<file path="src/rtl/mult_fu_pipe.sv">
// Pipelined integer multiply FU: MULT_STAGES-deep pipe ending in a CDB output
// register, with backpressure from cdb_gnt rippling back to fu_avail.
module mult_fu_pipe #(
  parameter int MULT_STAGES = 4,
  parameter int XLEN        = 32,
  parameter int PHYS_TAG_W  = 6,
  parameter int ROB_IDX_W   = 5
) (
  input  logic                  clock,
  input  logic                  reset,
  input  logic                  mispredict,
  input  logic                  issue_valid,
  input  logic [1:0]            issue_func,
  input  logic [XLEN-1:0]       issue_src1,
  input  logic [XLEN-1:0]       issue_src2,
  input  logic [PHYS_TAG_W-1:0] issue_dest_tag,
  input  logic [ROB_IDX_W-1:0]  issue_rob_idx,
  input  logic                  issue_rob_wrap,
  output logic                  fu_avail,
  output logic                  cdb_req,
  input  logic                  cdb_gnt,
  output logic [XLEN-1:0]       cdb_result,
  output logic [PHYS_TAG_W-1:0] cdb_dest_tag,
  output logic [ROB_IDX_W-1:0]  cdb_rob_idx,
  output logic                  cdb_rob_wrap
);

  typedef struct packed {
    logic [PHYS_TAG_W-1:0] tag;
    logic [ROB_IDX_W-1:0]  rob_idx;
    logic                  rob_wrap;
  } meta_t;

  typedef struct packed {
    meta_t            meta;
    logic [1:0]       func;
    logic [XLEN-1:0]  src1;
    logic [XLEN-1:0]  src2;
  } op_stage_t;

  typedef struct packed {
    meta_t            meta;
    logic [XLEN-1:0]  result;
  } res_stage_t;

  logic [MULT_STAGES:1] vld_pipe;
  logic [MULT_STAGES:1] stall;
  op_stage_t            s1;
  res_stage_t           sn  [2:MULT_STAGES];
  res_stage_t           nxt [2:MULT_STAGES];

  // A stage stalls only when it and everything downstream is occupied and
  // the output register is not being granted.
  for (genvar k = 1; k <= MULT_STAGES; k++) begin : g_stall
    assign stall[k] = (&vld_pipe[MULT_STAGES:k]) & ~cdb_gnt;
  end

  assign fu_avail = ~stall[1];

  // Single wide multiply with per-operand sign extension covers all four funcs.
  logic                   a_sgn, b_sgn;
  logic signed [XLEN:0]   op_a, op_b;
  logic signed [2*XLEN-1:0] prod;
  logic [XLEN-1:0]        mul_res;

  always_comb begin
    a_sgn   = (s1.func == 2'd1) || (s1.func == 2'd2);
    b_sgn   = (s1.func == 2'd1);
    op_a    = {a_sgn & s1.src1[XLEN-1], s1.src1};
    op_b    = {b_sgn & s1.src2[XLEN-1], s1.src2};
    prod    = (2*XLEN)'(op_a) * (2*XLEN)'(op_b);
    mul_res = (s1.func == 2'd0) ? prod[XLEN-1:0] : prod[2*XLEN-1:XLEN];
  end

  assign nxt[2] = '{meta: s1.meta, result: mul_res};
  for (genvar k = 3; k <= MULT_STAGES; k++) begin : g_fwd
    assign nxt[k] = sn[k-1];
  end

  always_ff @(posedge clock or negedge reset) begin
    if (!reset) begin
      vld_pipe <= '0;
      s1       <= '0;
      for (int k = 2; k <= MULT_STAGES; k++) sn[k] <= '0;
    end else begin
      if (!stall[1]) begin
        vld_pipe[1] <= issue_valid;
        s1          <= '{meta: '{tag: issue_dest_tag, rob_idx: issue_rob_idx,
                                 rob_wrap: issue_rob_wrap},
                         func: issue_func, src1: issue_src1, src2: issue_src2};
      end
      for (int k = 2; k <= MULT_STAGES; k++) begin
        if (!stall[k]) begin
          vld_pipe[k] <= vld_pipe[k-1];
          sn[k]       <= nxt[k];
        end
      end
      if (mispredict) vld_pipe <= '0;
    end
  end

  assign cdb_req      = vld_pipe[MULT_STAGES];
  assign cdb_result   = sn[MULT_STAGES].result;
  assign cdb_dest_tag = sn[MULT_STAGES].meta.tag;
  assign cdb_rob_idx  = sn[MULT_STAGES].meta.rob_idx;
  assign cdb_rob_wrap = sn[MULT_STAGES].meta.rob_wrap;

  // Issuing into a busy FU silently loses the entry.
  a_issue_when_busy: assert property (@(posedge clock) disable iff (!reset)
    !(issue_valid && !fu_avail));

endmodule

</file>
<file path="config.mk">
export PLATFORM = asap7
export DESIGN_NAME = mult_fu_pipe
export DESIGN_NICKNAME = d
export VERILOG_FILES = /design/src/rtl/mult_fu_pipe.sv
export SDC_FILE = /design/constraint.sdc
export NUM_CORES = 2
export LEC_CHECK = 0
export ABC_AREA = 1
export ABC_CLOCK_PERIOD_IN_PS = 1120
export BUFFER_PORTS_ARGS = -buffer_cell BUFx2_ASAP7_75t_R
export CAP_MARGIN = 20
export CORE_UTILIZATION = 35
export CORNER = BC
export DETAILED_ROUTE_END_ITERATION = 10
export GPL_TIMING_DRIVEN = 0
export PLACE_DENSITY = 0.53
export SLEW_MARGIN = 20
export SYNTH_ARGS = -nofsm -noshare
export SYNTH_HDL_FRONTEND = slang
export SYNTH_SLANG_ARGS = --single-unit
</file>
<file path="constraint.sdc">
# times in ps, capacitances in fF
create_clock -name clock -period 1120 [get_ports clock]
set_clock_uncertainty 5 [all_clocks]
set_input_delay 224 -clock clock [delete_from_list [all_inputs] [get_ports clock]]
set_output_delay 224 -clock clock [all_outputs]
set_load 5 [all_outputs]
</file>
======== Yosys cells after proc, flatten, opt, wreduce, memory -nomap -nowiden ========
Index checks and enable logic that the tools add are counted.
storage, ports and cells
  register bits ........................... 214
  input bits .............................. 83
cells by class
  multiply operators ...................... 1
  equal/unequal tests ..................... 6
  muxes and demuxes ....................... 6
  bitwise logic cells ..................... 8
  reduce and logical (&&, ||, !) cells .... 5
operator list
  cell                count
  $mul 33x33->64      1
  $mux 32             1
  $ne 2x2->1 const B  4
  $and 1x1->1         6
  $mux 1              4
  $mux 4              1
  $reduce_and 4->1    1
  $reduce_and 3->1    1
  $eq 2x1->1 const B  1
  $eq 2x2->1 const B  1
  $logic_not 2->1     1
  $not 1->1           2
  $reduce_and 2->1    1
  $logic_or 1x1->1    1

======== Depth between registers and ports, before layout ========
  depth in word-level cells ............... 5
  gate-level depth with buffers ........... 36
  gate-level depth less buffers ........... 34

======== Least setup slack after synthesis ========
No wires, ideal clock.
  path kind ............................... register to register
  start point ............................. register s1 (netlist bit op_a[30])
  end point ............................... register sn (netlist bit nxt[75])
  setup time .............................. 15.0 ps
  arrival time ............................ 808.1 ps
  required time ........................... 1100.0 ps
  path slack .............................. 292.0 ps
  cell stages (with the launch flop) ...... 34
  buffers on the path ..................... 4
  path through ............................ DFFASRHQNx1 -> BUFx2 -> BUFx2 -> BUFx2 -> BUFx2 -> NOR2x1 -> AOI22x1 -> FAx1 -> INVx1 -> AOI21x1 -> NOR2x1 -> NAND2x1 -> NAND2x1 -> INVx1 -> XOR2x2 -> INVx1 -> FAx1 -> INVx1 -> FAx1 -> FAx1 -> FAx1 -> OR2x2 -> NAND2x1 -> AND2x2 -> AND2x2 -> AOI221x1 -> INVx1 -> AOI21x1 -> INVx1 -> AO21x1 -> INVx1 -> OAI21x1 -> NAND2x1 -> AOI21x1
on the way
  word-level cells in the longest chain between the ends .. 2
RTL lines
  item                             line  RTL
  from (decl)                      48    op_stage_t s1;
  from (signal assigned)           88    s1 <= '{meta: '{tag: issue_dest_tag, rob_idx: issue_rob_idx,
  $mul 33x33->64                   71    prod = (2*XLEN)'(op_a) * (2*XLEN)'(op_b);
  $mux 32                          72    mul_res = (s1.func == 2'd0) ? prod[XLEN-1:0] : prod[2*XLEN-1:XLEN];
  to (signal, indexed assignment)  95    sn[k] <= nxt[k];
  to (decl)                        49    res_stage_t sn [2:MULT_STAGES];
Every way passes these cells.
A chain may end at the register's enable or synchronous reset.

======== Worst setup path in the final report ========
Same ends and word-level chain as after synthesis.

==> results.txt <==
Status: complete, no violations
Unrepaired setup endpoints after global routing: false
Main synth FF type: DFFASRHQNx1
Max_cap viols: 0
Gpl congestion: 0.638
Most frequent cell after synthesis: INVx1
Worst EP required: 1163 ps
Drt pass-1 iters: 4
Worst hold path class: reg -> reg
Core Footprint: 1940 sq um
Layout Cells excl Fill: 7088
Distinct cell type count after synthesis: 37
Final ANT Viol Nets: 0
Startpoint types: flip-flop
Final setup vio count: 0
CP max FO: 15
Yosys Warn Count: 1
Die Wd: 46.1 um
Row cnt: 163
Hold Vio Cnt, Final: 0
Drt via density: 6.93
DR WL/cell: 2.74 um
Clk sink count: 214
DRT iter0 DRCs: 1255
Die area: 2130 sq um
Start point of the worst hold path: nxt[27]
Synth area leader: FAx1
Ant diodes: 0
Clock Tree Root: BUFx16f
Clock buffer depth: 3
Remaining DRCs: 0
Register area share after synthesis: 0.119
Drt total wl: 19400 um
Max Slew Vio Count: 0
Reg2reg path depth: 33
Clock transition at path regs: 14 ps
Cells after Synth: 6310
Synth cell count leaders: INVx1 (2007), NOR2x1 (1229), FAx1 (1030), XOR2x2 (319), BUFx2 (302)
Avg Inst Size Synth: 0.108 sq um
Via count: 49100
Most frequent CP cell: INVx1
GRT overflow: 0
Max-slew headroom: 0.482
Worst Hold Depth: 1
Critical path class: reg -> reg
Area contributors post-synth: FAx1 (31%), NOR2x1 (16%), INVx1 (13%), DFFASRHQNx1 (12%), XOR2x2 (7.5%)
Share of flip-flops with an asynchronous set or reset: 1.00
Num CTS Buffers: 15
CP max stage delay: 84 ps
Register bit total from synthesis: 214
Worst slew pin tran: 166 ps
Final #Nets: 7784
Ports: 129
Crit end category: flip-flop
Global-route wire length before repair: 28700 um
Critical path arrival: 1014 ps
Hold-fix buffers, CTS: 0
FF-to-FF Start: op_a[30]
Worst Hold End: nxt[27]
Setup TNS: 0 ps
Port bufs: 128
Cts repair resizes: 0
Slowest CP cell: XOR2x2
GRT Resource Usage Total: 0.112
Placed wire-length estimate: 17100 um
Reg-to-Reg End: nxt[75]
Yosys top cell area share: 0.308
Setup bufs post-CTS: 0
Share of layout cells above drive strength 1: 0.175
Tmin final: 971 ps
Effective utilization at floorplan: 0.351
Die Y: 46.1 um
Vias in the first global route: 45700
Synthesized area: 682 sq um
Area Growth Syn to Fin: 5.80%
Worst-Skew Late Latency: 67 ps
Fmax: 1030 MHz
Largest net degree at the start of global routing: 83
CTS tree: done
Final period util: 0.867
Cells after DPL: 7062
Htree depth: 1
Flop2flop setup slack: 149 ps
-- area by class of cell --
cell class | instances | area (sq um)
buffer | 308 | 22.6
clock buffer | 18 | 6.75
clock inverter | 8 | 1.25
fill | 10300 | 1220
inverter | 2012 | 88.1
multi-input combinational | 3775 | 490
sequential | 214 | 81.1
tap | 408 | 11.9
tie | 214 | 9.36
timing repair buffer | 131 | 10.4
-- metrics by stage --
| step | hold slack [ps] | area [sq um] | utilization | setup slack, ps |
|---|---|---|---|---|
| after CTS | 30.6 | 722 | 0.372 | 166 |
| after floorplan | 32.8 | 691 | - | 292 |
| after detailed placement | 34.7 | 714 | 0.368 | 160 |
| final | 34.4 | 722 | 0.372 | 149 |
| after global routing | 35.7 | 722 | 0.372 | 121 |
| after global placement | 34.3 | 713 | 0.367 | 168 |
-- flip-flops by register name, indices dropped and copies added (netlist names) --
name	count
cdb_rob_idx	5
op_b	32
cdb_result	32
vld_pipe	4
cdb_dest_tag	6
nxt	100
cdb_rob_wrap	1
op_a	32
s1	2
-- placed cells by master (no fill, tap or decap), drive strengths merged, types with 8 or more instances in the layout --
master | netlist | final
NAND2 | 151 | 151
AO32 | 56 | 56
OAI21 | 89 | 89
XNOR2 | 58 | 58
NOR3 | 9 | 9
MAJ | 8 | 8
FA | 1030 | 1030
XOR2 | 320 | 320
NAND3 | 14 | 14
TIEHI | 1 | 214
AND2 | 247 | 247
AOI21 | 83 | 83
INV | 2012 | 2018
NOR2 | 1231 | 1231
OA21 | 54 | 54
AND3 | 84 | 84
AOI22 | 14 | 14
AO21 | 293 | 293
DFFASRHQN | 214 | 214
BUF | 308 | 457
AO221 | 9 | 9
-- logic make-up after synthesis --
kind of cell / Yosys count / share of synthesized area
compound gates: 610 / 0.0927
xor+xnor: 378 / 0.0889
buf+inv: 2320 / 0.162
other cells: 1 / 0.0000641
simple gates: 1749 / 0.227
flops: 214 / 0.119
fa+ha+maj: 1038 / 0.310
-- per-layer routing --
layer  vias to the layer above  global-route usage  routed length [um]
M7                           -             0.00234                  17
M6                           2             0.00314                  21
M5                           4              0.0114                 348
M4                         238              0.0377                2680
M3                        3512               0.220                9260
M2                       29400               0.274                7090
M1                       16000                   -                   -
-- critical path: cells and delay by family, from the launching register on --
kind / cells / cell delay [ps]
AO/OA/AOI/OAI: 7 / 87
XOR/XNOR: 1 / 84
adder cells (fa/ha/maj): 5 / 245
buffers and inverters: 11 / 297
flip-flops: 1 / 38
AND/OR/NAND/NOR: 9 / 155
-- how the worst max path moves through the flow --
stage	from	slack, ps	endpoint
floorplan	op_a[30]	292	nxt[75]
global placement	op_a[30]	168	nxt[75]
detailed placement	op_a[30]	160	nxt[75]
CTS	op_a[30]	166	nxt[75]
global route	op_a[30]	121	nxt[75]
finish	op_a[30]	149	nxt[75]
Power is not shown: default switching activity piles up to over one toggle a cycle in this logic, so the estimate is an artifact.
